[src/rtl/ysyx_22040931_lsu.sv]
`default_nettype none
// ============================================================================
// Module : ysyx_22040931_lsu
// Load/store stage: aligned data-memory requests, sub-word load/store lane
// handling and a registered write-back result.
// Rev    : 1.0
// ============================================================================
module ysyx_22040931_lsu #(
    parameter int ADDR_W = 32
) (
    input  logic              clk,
    input  logic              rst_n,
    input  logic              in_valid,
    output logic              in_ready,
    input  logic              w_ena_i,
    input  logic [4:0]        w_addr_i,
    input  logic [63:0]       w_data_i,
    input  logic              mem_ena_i,
    input  logic              mem_wr_i,
    input  logic [2:0]        memrop_i,
    input  logic [2:0]        memwop_i,
    input  logic [ADDR_W-1:0] mem_addr_i,
    input  logic [63:0]       mem_data_i,
    input  logic [63:0]       pc_i,
    input  logic [31:0]       instr_i,
    output logic              dreq_valid,
    input  logic              dreq_ready,
    output logic [ADDR_W-1:0] dreq_addr,
    output logic              dreq_wen,
    output logic [63:0]       dreq_wdata,
    output logic [7:0]        dreq_wstrb,
    input  logic              drsp_valid,
    input  logic [63:0]       drsp_rdata,
    output logic              wb_valid,
    output logic              w_ena,
    output logic [4:0]        w_addr,
    output logic [63:0]       w_data,
    output logic [63:0]       pc_o,
    output logic [31:0]       instr_o,
    output logic              misalign
);

    typedef enum logic [1:0] {
        S_IDLE = 2'd0,
        S_REQ  = 2'd1,
        S_RESP = 2'd2
    } state_t;

    localparam logic [1:0] SZ_B = 2'd0;
    localparam logic [1:0] SZ_H = 2'd1;
    localparam logic [1:0] SZ_W = 2'd2;

    // Access size: 0 byte, 1 half, 2 word, 3 double (reserved codes -> double)
    function automatic logic [1:0] acc_size(input logic wr, input logic [2:0] rop,
                                            input logic [2:0] wop);
        logic [1:0] sz;
        sz = 2'd3;
        if (wr) begin
            case (wop)
                3'd0:    sz = SZ_B;
                3'd1:    sz = SZ_H;
                3'd2:    sz = SZ_W;
                default: sz = 2'd3;
            endcase
        end else begin
            case (rop)
                3'd0, 3'd4: sz = SZ_B;
                3'd1, 3'd5: sz = SZ_H;
                3'd2, 3'd6: sz = SZ_W;
                default:    sz = 2'd3;
            endcase
        end
        return sz;
    endfunction

    function automatic logic is_misaligned(input logic [1:0] sz, input logic [2:0] a);
        logic m;
        case (sz)
            SZ_B:    m = 1'b0;
            SZ_H:    m = a[0];
            SZ_W:    m = |a[1:0];
            default: m = |a[2:0];
        endcase
        return m;
    endfunction

    state_t state_q, state_d;

    logic              ex_w_ena_q;
    logic [4:0]        ex_w_addr_q;
    logic [63:0]       ex_w_data_q;
    logic              ex_mem_wr_q;
    logic [2:0]        ex_rop_q;
    logic [2:0]        ex_wop_q;
    logic [ADDR_W-1:0] ex_addr_q;
    logic [63:0]       ex_sdata_q;
    logic [63:0]       ex_pc_q;
    logic [31:0]       ex_instr_q;

    logic        wb_valid_q, wb_valid_d;
    logic        wb_ena_q, wb_ena_d;
    logic [4:0]  wb_addr_q, wb_addr_d;
    logic [63:0] wb_data_q, wb_data_d;
    logic [63:0] wb_pc_q, wb_pc_d;
    logic [31:0] wb_instr_q, wb_instr_d;
    logic        wb_mis_q, wb_mis_d;

    logic        w_accept;
    logic        w_in_mis;
    logic [1:0]  w_ex_size;
    logic [2:0]  w_k;
    logic [5:0]  w_shamt;
    logic [7:0]  w_strb;
    logic [63:0] w_lane_data;
    logic [63:0] w_rsh;
    logic [63:0] w_load_data;
    logic        w_req;

    assign in_ready  = (state_q == S_IDLE);
    assign w_accept  = in_valid && (state_q == S_IDLE);
    assign w_in_mis  = mem_ena_i &&
                       is_misaligned(acc_size(mem_wr_i, memrop_i, memwop_i), mem_addr_i[2:0]);
    assign w_ex_size = acc_size(ex_mem_wr_q, ex_rop_q, ex_wop_q);
    assign w_k       = ex_addr_q[2:0];
    assign w_shamt   = {w_k, 3'b000};
    assign w_rsh     = drsp_rdata >> w_shamt;
    assign w_req     = (state_q == S_REQ);

    always_comb begin
        w_strb      = 8'hFF;
        w_lane_data = ex_sdata_q;
        case (w_ex_size)
            SZ_B: begin
                w_strb      = 8'h01 << w_k;
                w_lane_data = {56'd0, ex_sdata_q[7:0]} << w_shamt;
            end
            SZ_H: begin
                w_strb      = 8'h03 << w_k;
                w_lane_data = {48'd0, ex_sdata_q[15:0]} << w_shamt;
            end
            SZ_W: begin
                w_strb      = 8'h0F << w_k;
                w_lane_data = {32'd0, ex_sdata_q[31:0]} << w_shamt;
            end
            default: begin
                w_strb      = 8'hFF;
                w_lane_data = ex_sdata_q;
            end
        endcase
    end

    always_comb begin
        w_load_data = w_rsh;
        case (ex_rop_q)
            3'd0:    w_load_data = {{56{w_rsh[7]}},  w_rsh[7:0]};
            3'd1:    w_load_data = {{48{w_rsh[15]}}, w_rsh[15:0]};
            3'd2:    w_load_data = {{32{w_rsh[31]}}, w_rsh[31:0]};
            3'd4:    w_load_data = {56'd0, w_rsh[7:0]};
            3'd5:    w_load_data = {48'd0, w_rsh[15:0]};
            3'd6:    w_load_data = {32'd0, w_rsh[31:0]};
            default: w_load_data = w_rsh;
        endcase
    end

    // Request fields come only from latched values so they stay stable in REQ
    assign dreq_valid = w_req;
    assign dreq_addr  = w_req ? {ex_addr_q[ADDR_W-1:3], 3'b000} : '0;
    assign dreq_wen   = w_req && ex_mem_wr_q;
    assign dreq_wstrb = (w_req && ex_mem_wr_q) ? w_strb : 8'h00;
    assign dreq_wdata = (w_req && ex_mem_wr_q) ? w_lane_data : 64'd0;

    always_comb begin
        state_d = state_q;
        case (state_q)
            S_IDLE:  if (w_accept && mem_ena_i && !w_in_mis) state_d = S_REQ;
            S_REQ:   if (dreq_ready) state_d = S_RESP;
            S_RESP:  if (drsp_valid) state_d = S_IDLE;
            default: state_d = S_IDLE;
        endcase
    end

    always_comb begin
        wb_valid_d = 1'b0;
        wb_ena_d   = wb_ena_q;
        wb_addr_d  = wb_addr_q;
        wb_data_d  = wb_data_q;
        wb_pc_d    = wb_pc_q;
        wb_instr_d = wb_instr_q;
        wb_mis_d   = wb_mis_q;
        if (w_accept && (!mem_ena_i || w_in_mis)) begin
            wb_valid_d = 1'b1;
            wb_ena_d   = w_ena_i && (w_addr_i != 5'd0) && !w_in_mis;
            wb_addr_d  = w_addr_i;
            wb_data_d  = w_data_i;
            wb_pc_d    = pc_i;
            wb_instr_d = instr_i;
            wb_mis_d   = w_in_mis;
        end else if ((state_q == S_RESP) && drsp_valid) begin
            wb_valid_d = 1'b1;
            wb_ena_d   = ex_w_ena_q && (ex_w_addr_q != 5'd0);
            wb_addr_d  = ex_w_addr_q;
            wb_data_d  = ex_mem_wr_q ? ex_w_data_q : w_load_data;
            wb_pc_d    = ex_pc_q;
            wb_instr_d = ex_instr_q;
            wb_mis_d   = 1'b0;
        end
    end

    always_ff @(posedge clk or negedge rst_n) begin
        if (!rst_n) begin
            state_q    <= S_IDLE;
            wb_valid_q <= 1'b0;
            wb_ena_q   <= 1'b0;
            wb_addr_q  <= 5'd0;
            wb_data_q  <= 64'd0;
            wb_pc_q    <= 64'd0;
            wb_instr_q <= 32'd0;
            wb_mis_q   <= 1'b0;
        end else begin
            state_q    <= state_d;
            wb_valid_q <= wb_valid_d;
            wb_ena_q   <= wb_ena_d;
            wb_addr_q  <= wb_addr_d;
            wb_data_q  <= wb_data_d;
            wb_pc_q    <= wb_pc_d;
            wb_instr_q <= wb_instr_d;
            wb_mis_q   <= wb_mis_d;
        end
    end

    always_ff @(posedge clk or negedge rst_n) begin
        if (!rst_n) begin
            ex_w_ena_q  <= 1'b0;
            ex_w_addr_q <= 5'd0;
            ex_w_data_q <= 64'd0;
            ex_mem_wr_q <= 1'b0;
            ex_rop_q    <= 3'd0;
            ex_wop_q    <= 3'd0;
            ex_addr_q   <= '0;
            ex_sdata_q  <= 64'd0;
            ex_pc_q     <= 64'd0;
            ex_instr_q  <= 32'd0;
        end else if (w_accept) begin
            ex_w_ena_q  <= w_ena_i;
            ex_w_addr_q <= w_addr_i;
            ex_w_data_q <= w_data_i;
            ex_mem_wr_q <= mem_wr_i;
            ex_rop_q    <= memrop_i;
            ex_wop_q    <= memwop_i;
            ex_addr_q   <= mem_addr_i;
            ex_sdata_q  <= mem_data_i;
            ex_pc_q     <= pc_i;
            ex_instr_q  <= instr_i;
        end
    end

    assign wb_valid = wb_valid_q;
    assign w_ena    = wb_ena_q;
    assign w_addr   = wb_addr_q;
    assign w_data   = wb_data_q;
    assign pc_o     = wb_pc_q;
    assign instr_o  = wb_instr_q;
    assign misalign = wb_mis_q;

endmodule
`default_nettype wire

[config.mk]
export PLATFORM = asap7
export DESIGN_NAME = ysyx_22040931_lsu
export DESIGN_NICKNAME = d
export VERILOG_FILES = /design/src/rtl/ysyx_22040931_lsu.sv
export SDC_FILE = /design/constraint.sdc
export NUM_CORES = 1
export LEC_CHECK = 0
export BUFFER_PORTS_ARGS = -buffer_cell BUFx2_ASAP7_75t_R
export CORE_MARGIN = 1.5
export CORE_UTILIZATION = 41
export CORNER = BC
export DETAILED_ROUTE_END_ITERATION = 16
export PLACE_DENSITY_LB_ADDON = 0.08
export SLEW_MARGIN = 10
export SYNTH_ARGS = -nofsm -noshare
export SYNTH_HDL_FRONTEND = slang
export SYNTH_SLANG_ARGS = --single-unit
[constraint.sdc]
# times in ps, capacitances in fF
create_clock -name clk -period 280 [get_ports clk]
set_input_delay 28 -clock clk [delete_from_list [all_inputs] [get_ports clk]]
set_output_delay 28 -clock clk [all_outputs]
set_load 2 [all_outputs]
; ---- Word level (Yosys, flattened, before mapping)
; Cells that the tools add are included.
[totals]
register_bits = 439
input_bits = 339
out_inout_bits = 275
[op_classes]
n_eq_ne = 23
shifts = 7
mux = 32
reduce_logical = 32
[op_table]
columns = operator, count
row1 = 2-to-1 mux 64 bit, 6
row2 = case mux 64 bit (6 select lines), 1
row3 = case mux 64 bit (3 select lines), 1
row4 = 2-to-1 mux 32 bit, 3
row5 = left shift 16 x 6 -> 64 bit, 1
row6 = left shift 32 x 6 -> 64 bit, 1
row7 = left shift 8 x 6 -> 64 bit, 1
row8 = right shift 64 x 6 -> 64 bit, 1
row9 = case mux 2 bit (3 select lines), 5
row10 = case mux 8 bit (3 select lines), 1
row11 = "equality test 3 bit, second input constant", 6
row12 = OR reduction 2 bit, 7
row13 = "equality test 3 x 1 -> 1 bit, second input constant", 4
row14 = "equality test 3 x 2 -> 1 bit, second input constant", 4
row15 = zero test 3 bit, 4
row16 = logical AND 1 bit, 10
row17 = 2-to-1 mux 2 bit, 5
row18 = 2-to-1 mux 5 bit, 2
row19 = nonzero test 5 bit, 2
row20 = 2-to-1 mux 8 bit, 1
row21 = "left shift 1 x 3 -> 8 bit, first input constant", 1
row22 = "left shift 2 x 3 -> 8 bit, first input constant", 1
row23 = "left shift 4 x 3 -> 8 bit, first input constant", 1
row24 = "equality test 2 x 1 -> 1 bit, second input constant", 3
row25 = other kinds (11), 22

; ---- Depth between registers and ports, before layout
; Gate-level depths: netlist of the first run.
[logic_depth]
ltp_word = 11
ltp_mapped = 9
ltp_nobuf = 7

; ---- Least setup slack after synthesis of the first run
; OpenSTA, ideal clock, no wires.
[synth_timing]
kind = register -> output
startpoint = reg ex_addr_q[0]
endpoint = out dreq_wdata[31]
t_arrival_ps = 232.2
required_ps = 252.0
slack_ps = 19.8
path_stages_with_launch = 9
cell_sequence = DFFASRHQNx1 BUFx3 BUFx3 BUFx2 NAND2x1 AO21x1 OA21x2 OAI22x1 AND2x2
[synth_via]
elab_chain_len = 3
word_cells_on_any_way = 5
[synth_rtl]
columns = item, line
row1 = "start, declared", 95  ; logic [ADDR_W-1:0] ex_addr_q;
row2 = "start signal, assigned", 250  ; ex_addr_q <= mem_addr_i;
row3 = left shift 32 x 6 -> 64 bit (tied with other cells), 143  ; w_lane_data = {32'd0, ex_sdata_q[31:0]} << w_shamt;
row4 = case mux 64 bit (3 select lines) (*), 132  ; case (w_ex_size)
row5 = 2-to-1 mux 64 bit (*), 170  ; assign dreq_wdata = (w_req && ex_mem_wr_q) ? w_lane_data : 64'd0;
row6 = "end, declared", 30  ; output logic [63:0] dreq_wdata,
; Mark *: on every way between the ends. The rest lies on a longest branch, timed or not.

; ---- Worst setup path in the final report of the first run
[layout_timing]
startpoint = reg ex_mem_wr_q
endpoint = out dreq_wdata[48]
[layout_via]
elab_chain_len = 4
word_cells_on_any_way = 7
[layout_rtl]
columns = item, line
row1 = "start, declared", 92  ; logic ex_mem_wr_q;
row2 = "start signal, assigned", 247  ; ex_mem_wr_q <= mem_wr_i;
row3 = 2-to-1 mux 2 bit, 58  ; if (wr) begin
row4 = equality test 2 bit (tied with other cells), 132
row5 = case mux 64 bit (3 select lines), 132
row6 = 2-to-1 mux 64 bit (*), 170
; Marked as above.

==> flow_metrics.tcl, run 1 <==
set metrics [dict create \
    endpoint_kind "output port" \
    grt_first_pass_wirelength_um 17500 \
    fin_crit_sh 1.18 \
    wl_m4_um 1750 \
    final_util 0.599 \
    required_ps 252 \
    powerDensity_nw_per_um2 18500 \
    synth_seq_cells 439 \
    start_util 0.413 \
    grt_use_total 0.132 \
    timing.final.ws_setup_ps -51.0 \
    outcome "finished, violations left" \
    drive_gt1_frac 0.487 \
    wl_um 12400 \
    ctsHtreeMaxLevel 1 \
    final_common_cell "BUFx2" \
    slew_headroom 0.220 \
    fp.dieW_um 32.4 \
    cp_max_fo 8 \
    final_cell_mix "BUFx2 (1556), AO21x1 (505), DFFASRHQNx1 (439), TIEHIx1 (439), INVx1 (290)" \
    drv_slew 0 \
    overflow 0 \
    worstSetupPathType "reg -> out" \
    design_area_um2 512 \
    ys_top_cells_by_area "DFFASRHQNx1 (47%), AO21x1 (13%), NOR2x1 (6.0%), AND2x2 (5.0%), BUFx2 (4.4%)" \
    core-area_um2 855 \
    ys_seq_area_frac 0.471 \
    power.leakage_nw 255 \
    netlist_area_um2 353 \
    startpoint_type "flip-flop" \
    hold_slack_ps -0.0399 \
    place.gp.congestion 0.592 \
    grt_pass1_vias 30000 \
    cts_tree "done" \
    row_count 108 \
    failed_checks "negative hold slack, negative setup slack" \
    syn-instance-count 2528 \
    postSynthAreaPerCell_um2 0.140 \
    place_area_um2 418 \
    vias 34400 \
    n_antenna_cell 0 \
    yosysWarnings 1 \
    grt_start_max_net_pins 84 \
    nets 4871 \
    port_buffers 610 \
    drt_iter0_drc 853 \
    setup_viol 72 \
    drt_drc_violations_left 0 \
    cts_buffer_depth 3 \
    irDropWorstVdd_uv 6560 \
    cts.sinks 439 \
    arrival_ps 303 \
    wl_per_cell_um 2.56 \
    viasPerCell 7.14 \
    wirelength_m2_um 4090 \
    syn_to_final_growth_pct 44.9 \
    hold_viol 1 \
    die-area_um2 1050 \
    cts-root-buf "BUFx8" \
    io_pins 614 \
    clkLatencyLatePin_ps 75 \
    synth.distinct_cells 43 \
    numCtsBuffers 25 \
    synth_top_area_share 0.471 \
    ant_nets 0 \
    dr.pass1.iters 4 \
    skew_ps 8.64 \
    drv_cap 0 \
    fin_crit_ps 331 \
    clk_pin_slew_ps 18 \
    worstMarginPinSlew_ps 250 \
    rsz0062_at_grt "yes" \
    min_path_type "in -> reg" \
    dp_hpwl_um 8500 \
    fillCellCount 4578 \
    m3WireLength_um 5820 \
    synth_top_cell_by_area "DFFASRHQNx1" \
    die_h_um 32.4 \
    fmax_ghz 3.02 \
]
==> registers in the layout, indices dropped and copies added (netlist names) <==
signal,flops
pc_o,64
ex_w_addr_q,5
w_ena,1
ex_addr_q,32
ex_w_ena_q,1
w_data,64
ex_instr_q,32
ex_mem_wr_q,1
misalign,1
wb_valid,1
ex_pc_q,64
ex_sdata_q,64
w_addr,5
ex_wop_q,3
state_q,2
instr_o,32
ex_rop_q,3
ex_w_data_q,64
==> timing repair <==
item,in CTS,in global routing
gates cloned,6,5
pin swaps,76,55
setup endpoints to repair,97,90
setup buffers,19,18
hold endpoints to repair,631,221
resized for setup,123,44
hold buffers,758,256
==> logic make-up after synthesis <==
family | count (synthesis) | share of synthesized area
AND/OR/NAND/NOR | 596 | 0.149
AO/OA/AOI/OAI | 966 | 0.294
XOR/XNOR | 2 | 0.000908
flip-flops | 439 | 0.471
other | 2 | 0.000248
buffers and inverters | 523 | 0.0849
==> worst max-delay path, stage by stage (launching register included) <==
cell,delay (ps)
DFFASRHQNx1,46
BUFx6f,18
BUFx6f,14
OR3x2,28
AO21x1,20
OR2x2,25
OA222x2,27
OA22x2,21
AOI21x1,9
BUFx3,15
==> Yosys cell counts (all sizes together) <==
master / count
AND5: 1
AO33: 1
TIELO: 1
OA22: 20
OR2: 26
AOI22: 3
OR3: 26
OR4: 1
NOR2: 241
AND2: 202
AOI211: 9
INV: 296
AND4: 4
AO222: 7
DFFASRHQN: 439
AO21: 509
AO221: 71
AND3: 43
OA222: 15
AO32: 86
BUF: 227
XNOR2: 1
OAI21: 24
AOI221: 3
OR5: 1
AO22: 22
OAI22: 49
NAND2: 49
AO211: 2
AOI21: 53
OA21: 59
XOR2: 1
NAND3: 2
OA211: 33
TIEHI: 1
==> metrics by stage <==
step                      std cells  total power, W  setup slack [ps]  TNS, ps
after floorplan                2968         0.00600              19.8        0
after global placement         3714         0.00694             0.132        0
after detailed placement       3714         0.00696             -3.53    -24.6
after CTS                      4540         0.00929             -58.0    -2862
after global routing           4819         0.00977             -57.9    -3629
final                          4819         0.00950             -51.0    -3067
==> routing by layer <==
layer	track usage	vias to the layer above
M3	0.261	2879
M2	0.298	18800
M7	0	-
M6	0	2
M5	0.0414	6
M1	-	12200
M4	0.0507	530
==> final timing paths <==
kind	startpoint	endpoint	slack [ps]	cells after the start
setup / recovery	ex_mem_wr_q$_DFFE_PN0P_	dreq_wdata[48]	-51	9
hold / removal	w_data_i[22]	w_data[22]$_DFFE_PN0P_	-0.04	6
setup reg to reg	ex_addr_q[0]$_DFFE_PN0P_	w_data[60]$_DFFE_PN0P_	3	11
hold reg to reg	w_data[19]$_DFFE_PN0P_	w_data[19]$_DFFE_PN0P_	39	1
max in group asynchronous	rst_n	ex_sdata_q[0]$_DFFE_PN0P_	159	6
min in group asynchronous	rst_n	ex_instr_q[22]$_DFFE_PN0P_	13	5
==> cell type report <==
cell class              count  area, um2  area share
clock buffers              36       9.37      0.0183
clock inverters             7      0.802     0.00157
inverters                 296       13.1      0.0256
multi-input cells        1569        159       0.310
flip-flops and latches    439        166       0.325
well taps                 271       7.90      0.0154
tie cells                 442       19.3      0.0377
repair buffers           1759        137       0.267
==> report_power, final <==
group	switching, W	internal [W]
clock	0.000864	0.000952
combinational	0.00227	0.00221
sequential	0.000368	0.00284
total	0.00350	0.00600
No activity file was read; power rests on OpenSTA's default activity.
==> run 2, diff against run 1 <==
--- a/config.mk
+++ b/config.mk
@@ -7,7 +7,7 @@
 export LEC_CHECK = 0
 export BUFFER_PORTS_ARGS = -buffer_cell BUFx2_ASAP7_75t_R
 export CORE_MARGIN = 1.5
-export CORE_UTILIZATION = 41
+export CORE_UTILIZATION = 25
 export CORNER = BC
 export DETAILED_ROUTE_END_ITERATION = 16
 export PLACE_DENSITY_LB_ADDON = 0.08
==> flow_metrics.tcl, run 2 (same netlist as run 1, synthesis figures left out) <==
set metrics [dict create \
    drt_iter0_drc 870 \
    grt_use_total 0.0985 \
    fillCellCount 7542 \
    required_ps 252 \
    timing.final.ws_setup_ps -55.8 \
    hold_viol 0 \
    place.gp.congestion 0.563 \
    clkPwrFrac 0.200 \
    failed_checks "negative setup slack" \
    grt_first_pass_wirelength_um 19800 \
    cts_buffer_depth 3 \
    die_h_um 40.6 \
    fin_cells 5186 \
    overflow 0 \
    port_buffers 610 \
    slew_headroom 0.317 \
    ctsHtreeMaxLevel 1 \
    fp.dieW_um 40.6 \
    viasPerCell 6.79 \
    row_count 138 \
    gr-usage-m2 0.234 \
    multi_input_area_um2 158 \
    cts_tree "done" \
    drive_gt1_frac 0.520 \
    final_common_cell "BUFx2" \
    clk_pin_slew_ps 16 \
    worstMarginPinSlew_ps 219 \
    hold_slack_ps 4.89 \
    grt_start_max_net_pins 111 \
    endpoint_kind "output port" \
    start_util 0.252 \
    cts-root-buf "BUFx8" \
    fmax_ghz 2.98 \
    min_path_type "in -> reg" \
    power.leakage_nw 274 \
    wl_um 14700 \
    syn_to_final_growth_pct 52.6 \
    worstSetupPathType "reg -> out" \
    finalPower_w 0.00993 \
    fin_crit_ps 336 \
    setup_viol 105 \
    n_antenna_cell 0 \
    fin_crit_sh 1.20 \
    grt_pass1_vias 28700 \
    numCtsBuffers 27 \
    outcome "finished, violations left" \
    area.sequential_um2 166 \
    nets 5162 \
    grt.m3_usage 0.191 \
    power_frac_seq 0.321 \
    drt_drc_violations_left 0 \
    cp_max_fo 8 \
    arrival_ps 308 \
    wl_per_cell_um 2.83 \
    powerDensity_nw_per_um2 18400 \
    clkLatencyLatePin_ps 85 \
    gr-usage-m4 0.0360 \
    busiest_layer "M2" \
    final_cell_mix "BUFx2 (1788), AO21x1 (496), DFFASRHQNx1 (439), TIEHIx1 (439), INVx1 (287)" \
    final_util 0.385 \
    dp_hpwl_um 10400 \
    rsz0062_at_grt "yes" \
    startpoint_type "flip-flop" \
    cts.sinks 439 \
    drv_cap 0 \
    die-area_um2 1650 \
    ant_nets 0 \
    p_int_w 0.00624 \
    power.switching_w 0.00368 \
    io_pins 614 \
    place_ws_ps 5.03 \
    irDropWorstVdd_uv 7630 \
    dp.cells 3820 \
    drv_slew 0 \
    core-area_um2 1400 \
    vias 35200 \
    p_sw_frac 0.371 \
    dr.pass1.iters 6 \
    combPwrFrac 0.480 \
    skew_ps 8.07 \
]
run 2: cell types whose count changed in the layout (fill, tap and decap cells not counted), sizes merged:
| cell | change |
|---|---|
| AND2 | -1 |
| AO21 | -1 |
| BUF | +294 |
| CKINVDC | +1 |
| INV | +1 |
| NAND2 | -2 |
run 2: layout make-up:
class,count,share of cell area
timing repair buffer,2052,0.298
multi-input combinational,1565,0.294
inverter,296,0.0244
sequential,439,0.309
tie,442,0.0358
tap,346,0.0187
clock buffer,37,0.0183
clock inverter,9,0.00257
run 2: per-layer routing:
| layer | wire length (um) | share of wire |
|---|---|---|
| M2 | 6050 | 0.41 |
| M3 | 6860 | 0.47 |
| M4 | 1230 | 0.084 |
| M5 | 522 | 0.036 |
| M6 | 0 | 0 |
| M7 | 0 | 0 |
run 2: metrics by stage:
stage / area, um2 / setup TNS [ps]
3_5_place_dp: 423 / 0
4_1_cts: 499 / -3720
2_1_floorplan: 373 / 0
3_3_place_gp: 423 / 0
6_report: 539 / -3528
5_1_grt: 539 / -4780
run 2: path summary, 6_finish.rpt:
| kind | start | endpoint | slack, ps | depth (start not counted) |
|---|---|---|---|---|
| max | ex_wop_q[1]$_DFFE_PN0P_ | dreq_wdata[54] | -56 | 9 |
| min | drsp_rdata[62] | w_data[62]$_DFFE_PN0P_ | 5 | 5 |
| max reg2reg | ex_addr_q[0]$_DFFE_PN0P_ | w_data[57]$_DFFE_PN0P_ | -15 | 13 |
| min reg2reg | w_data[19]$_DFFE_PN0P_ | w_data[19]$_DFFE_PN0P_ | 39 | 1 |
| max in group asynchronous | rst_n | instr_o[21]$_DFFE_PN0P_ | 170 | 6 |
| min in group asynchronous | rst_n | ex_w_addr_q[1]$_DFFE_PN0P_ | 14 | 5 |
run 2: timing repair:
item / 4_1_cts / 5_1_grt
gates cloned: 6 / 10
setup endpoints to repair: 98 / 137
resized for setup: 133 / 93
hold buffers: 781 / 479
setup buffers: 27 / 34
pin swaps: 69 / 55
endpoints found under the hold margin: 572 / 312
run 2: critical path: stages, from the launching register on:
cell	delay (ps)
DFFASRHQNx1	47
BUFx3	20
NOR2x1	7
AO33x2	32
INVx2	8
OR3x2	34
OA222x2	30
OA22x2	21
AOI21x1	10
BUFx3	15
run 2: power groups by stage:
stage | Clock (W) | Combinational [W] | Sequential [W]
3_3_place_gp | 0 | 0.00386 | 0.00324
3_5_place_dp | 0 | 0.00385 | 0.00324
6_report | 0.00198 | 0.00476 | 0.00318
2_1_floorplan | 0 | 0.00283 | 0.00317
5_1_grt | 0.00209 | 0.00497 | 0.00321
4_1_cts | 0.00203 | 0.00445 | 0.00319
==> run 3, diff against run 2 <==
--- a/config.mk
+++ b/config.mk
@@ -5,6 +5,7 @@
 export SDC_FILE = /design/constraint.sdc
 export NUM_CORES = 1
 export LEC_CHECK = 0
+export ABC_AREA = 1
 export BUFFER_PORTS_ARGS = -buffer_cell BUFx2_ASAP7_75t_R
 export CORE_MARGIN = 1.5
 export CORE_UTILIZATION = 25
==> flow_metrics.tcl, run 3 <==
set metrics [dict create \
    ys.flop_type "DFFASRHQNx1" \
    wl_per_cell_um 2.71 \
    ctsHtreeMaxLevel 1 \
    nets 5639 \
    failed_checks "negative setup slack" \
    yosys.area_share.adder 0 \
    final_cell_mix "BUFx2 (2037), DFFASRHQNx1 (439), TIEHIx1 (439), AO21x1 (393), NOR2x1 (311)" \
    vias 37200 \
    setup_viol 73 \
    die-area_um2 1780 \
    drv_slew 0 \
    slowest_delay_ps 46 \
    rsz0062_at_grt "yes" \
    final_common_cell "BUFx2" \
    place.gp.congestion 0.569 \
    r2r_cells 7 \
    fin_crit_ps 343 \
    startpoint_type "flip-flop" \
    endpoint_kind "output port" \
    skew_ps 9.17 \
    drive_gt1_frac 0.474 \
    r2r_setup_slack_ps 3 \
    place_ws_ps 4.78 \
    fmax_ghz 2.92 \
    yosys.area_share.simple 0.224 \
    synth_top_cell_by_area "DFFASRHQNx1" \
    port_buffers 610 \
    drt_iter0_drc 526 \
    drv_cap 0 \
    power.switching_w 0.00462 \
    min_from "drsp_rdata[13]" \
    fillCellCount 8093 \
    outcome "finished, violations left" \
    cts_buffer_depth 3 \
    async_flop_share 1.00 \
    syn_to_final_growth_pct 52.3 \
    clk_pin_slew_ps 16 \
    powerDensity_nw_per_um2 19500 \
    viasPerCell 6.54 \
    core-area_um2 1520 \
    overflow 0 \
    synth_common_cells "DFFASRHQNx1 (439), AO21x1 (394), NOR2x1 (337)" \
    cts_tree "done" \
    synth_top_area_share 0.435 \
    grt_use_total 0.0975 \
    combPwrFrac 0.517 \
    yosysMostFrequentCell "DFFASRHQNx1" \
    ys_top_cells_by_area "DFFASRHQNx1 (43%), AO21x1 (9.0%), NOR2x1 (7.7%), NAND2x1 (6.2%), AOI21x1 (5.3%)" \
    hold_viol 0 \
    clkLatencyLatePin_ps 83 \
    drt_drc_violations_left 0 \
    slew_headroom 0.314 \
    p_int_w 0.00677 \
    power.leakage_nw 299 \
    crit_buf_inv 5 \
    irDropWorstVdd_uv 8360 \
    cts-root-buf "BUFx8" \
    hold_end "w_data[13]$_DFFE_PN0P_" \
    grt_pass1_vias 31300 \
    grt_first_pass_wirelength_um 20900 \
    power_frac_seq 0.302 \
    die_h_um 42.1 \
    cp_common_cell "NOR2x2" \
    r2r-start "state_q[1]$_DFFE_PN0P_" \
    cts.sinks 439 \
    grt_start_max_net_pins 79 \
    cp_slowest_cell "DFFASRHQNx1" \
    synth-xor-area-share 0.000838 \
    ys_seq_area_frac 0.435 \
    wl_um 15400 \
    synth_comb_area_leader "compound AO/OA/AOI/OAI gates" \
    synth_compound_area_frac 0.259 \
    start_util 0.252 \
    row_count 144 \
    hold_depth 8 \
    numCtsBuffers 28 \
    dr.pass1.iters 4 \
    n_antenna_cell 0 \
    worstSetupPathType "reg -> out" \
    hold_slack_ps 3.87 \
    crit_path_cell_trace "BUFx6f, INVx4, NOR2x2, NOR2x2, NOR2x1, BUFx10, NOR2x2, BUFx3, OAI21x1, AOI21x1, BUFx2" \
    synth.distinct_cells 40 \
    dp_hpwl_um 11100 \
    fin_crit_sh 1.22 \
    required_ps 252 \
    arrival_ps 315 \
    yosysWarnings 1 \
    worstMarginPinSlew_ps 219 \
    netlist_area_um2 383 \
    synth_seq_cells 439 \
    syn-instance-count 2802 \
    min_path_type "in -> reg" \
    clkPwrFrac 0.181 \
    timing.final.ws_setup_ps -62.9 \
    cpLargestDelayFamily "buffers and inverters" \
    cp_max_fo 9 \
    fp.dieW_um 42.1 \
    r2r_end "ex_w_data_q[36]$_DFFE_PN0P_" \
    io_pins 614 \
    p_sw_frac 0.406 \
    ant_nets 0 \
    postSynthAreaPerCell_um2 0.137 \
]
-- run 3: per-layer routing --
metal  up-vias  global-route usage  routed length (um)
M2       21200               0.225                6210
M4         403              0.0372                1350
M3        1773               0.186                7210
M5           0              0.0303                 618
M6           0                   0                   0
M1       13800                   -                   -
M7           -                   0                   0
-- run 3: worst min-delay path: cells and delay by family --
kind | cells | cell delay, ps
compound gates | 3 | 32
simple gates | 3 | 19
buf+inv | 2 | 17
-- run 3: worst max path at each step --
| stage | start | to | slack [ps] | cells after the start |
|---|---|---|---|---|
| 2_1_floorplan | ex_mem_wr_q$_DFFE_PN0P_ | dreq_wdata[32] | 29 | 11 |
| 3_3_place_gp | ex_mem_wr_q$_DFFE_PN0P_ | dreq_wdata[43] | 6 | 11 |
| 3_5_place_dp | ex_mem_wr_q$_DFFE_PN0P_ | dreq_wdata[24] | 5 | 9 |
| 4_1_cts | ex_mem_wr_q$_DFFE_PN0P_ | dreq_wdata[24] | -66 | 11 |
| 5_1_grt | ex_mem_wr_q$_DFFE_PN0P_ | dreq_wdata[58] | -77 | 11 |
| 6_report | ex_mem_wr_q$_DFFE_PN0P_ | dreq_wdata[17] | -63 | 11 |
-- run 3: metrics by stage --
stage	area [um2]	utilization	power (W)	cells	TNS [ps]
5_1_grt	583	0.384	0.0118	5682	-4978
6_report	583	0.384	0.0114	5682	-3959
2_1_floorplan	402	-	0.00697	3242	0
4_1_cts	534	0.351	0.0110	5059	-4397
3_5_place_dp	456	0.300	0.00829	4135	0
3_3_place_gp	456	0.300	0.00830	4135	0
-- run 3: cell families (layout without fill, tap and decap cells) --
logic type	after synthesis	after routing
xor+xnor	2	3
flops	439	439
simple gates	932	932
compound gates	911	912
other cells	2	442
buf+inv	516	2593
-- run 3: layout make-up --
| class | count | area, um2 | area share |
|---|---|---|---|
| inverter | 295 | 13.2 | 0.0226 |
| clock inverter | 7 | 1.15 | 0.00198 |
| multi-input combinational | 1847 | 188 | 0.322 |
| tap | 361 | 10.5 | 0.0181 |
| tie | 442 | 19.3 | 0.0332 |
| clock buffer | 44 | 10.8 | 0.0186 |
| sequential | 439 | 166 | 0.285 |
| timing repair buffer | 2247 | 174 | 0.298 |
-- run 3: power groups by stage --
stage | clock network (W) | logic (W) | registers [W]
2_1_floorplan | 0 | 0.00356 | 0.00342
3_3_place_gp | 0 | 0.00481 | 0.00348
3_5_place_dp | 0 | 0.00481 | 0.00348
4_1_cts | 0.00211 | 0.00548 | 0.00343
5_1_grt | 0.00218 | 0.00618 | 0.00347
6_report | 0.00206 | 0.00589 | 0.00344
-- run 3: what timing repair did --
action,in CTS,in global routing
hold buffers,846,595
pin swaps,20,26
endpoints found under the setup margin,103,152
cloned,4,6
endpoints found under the hold margin,516,284
setup buffers,23,23
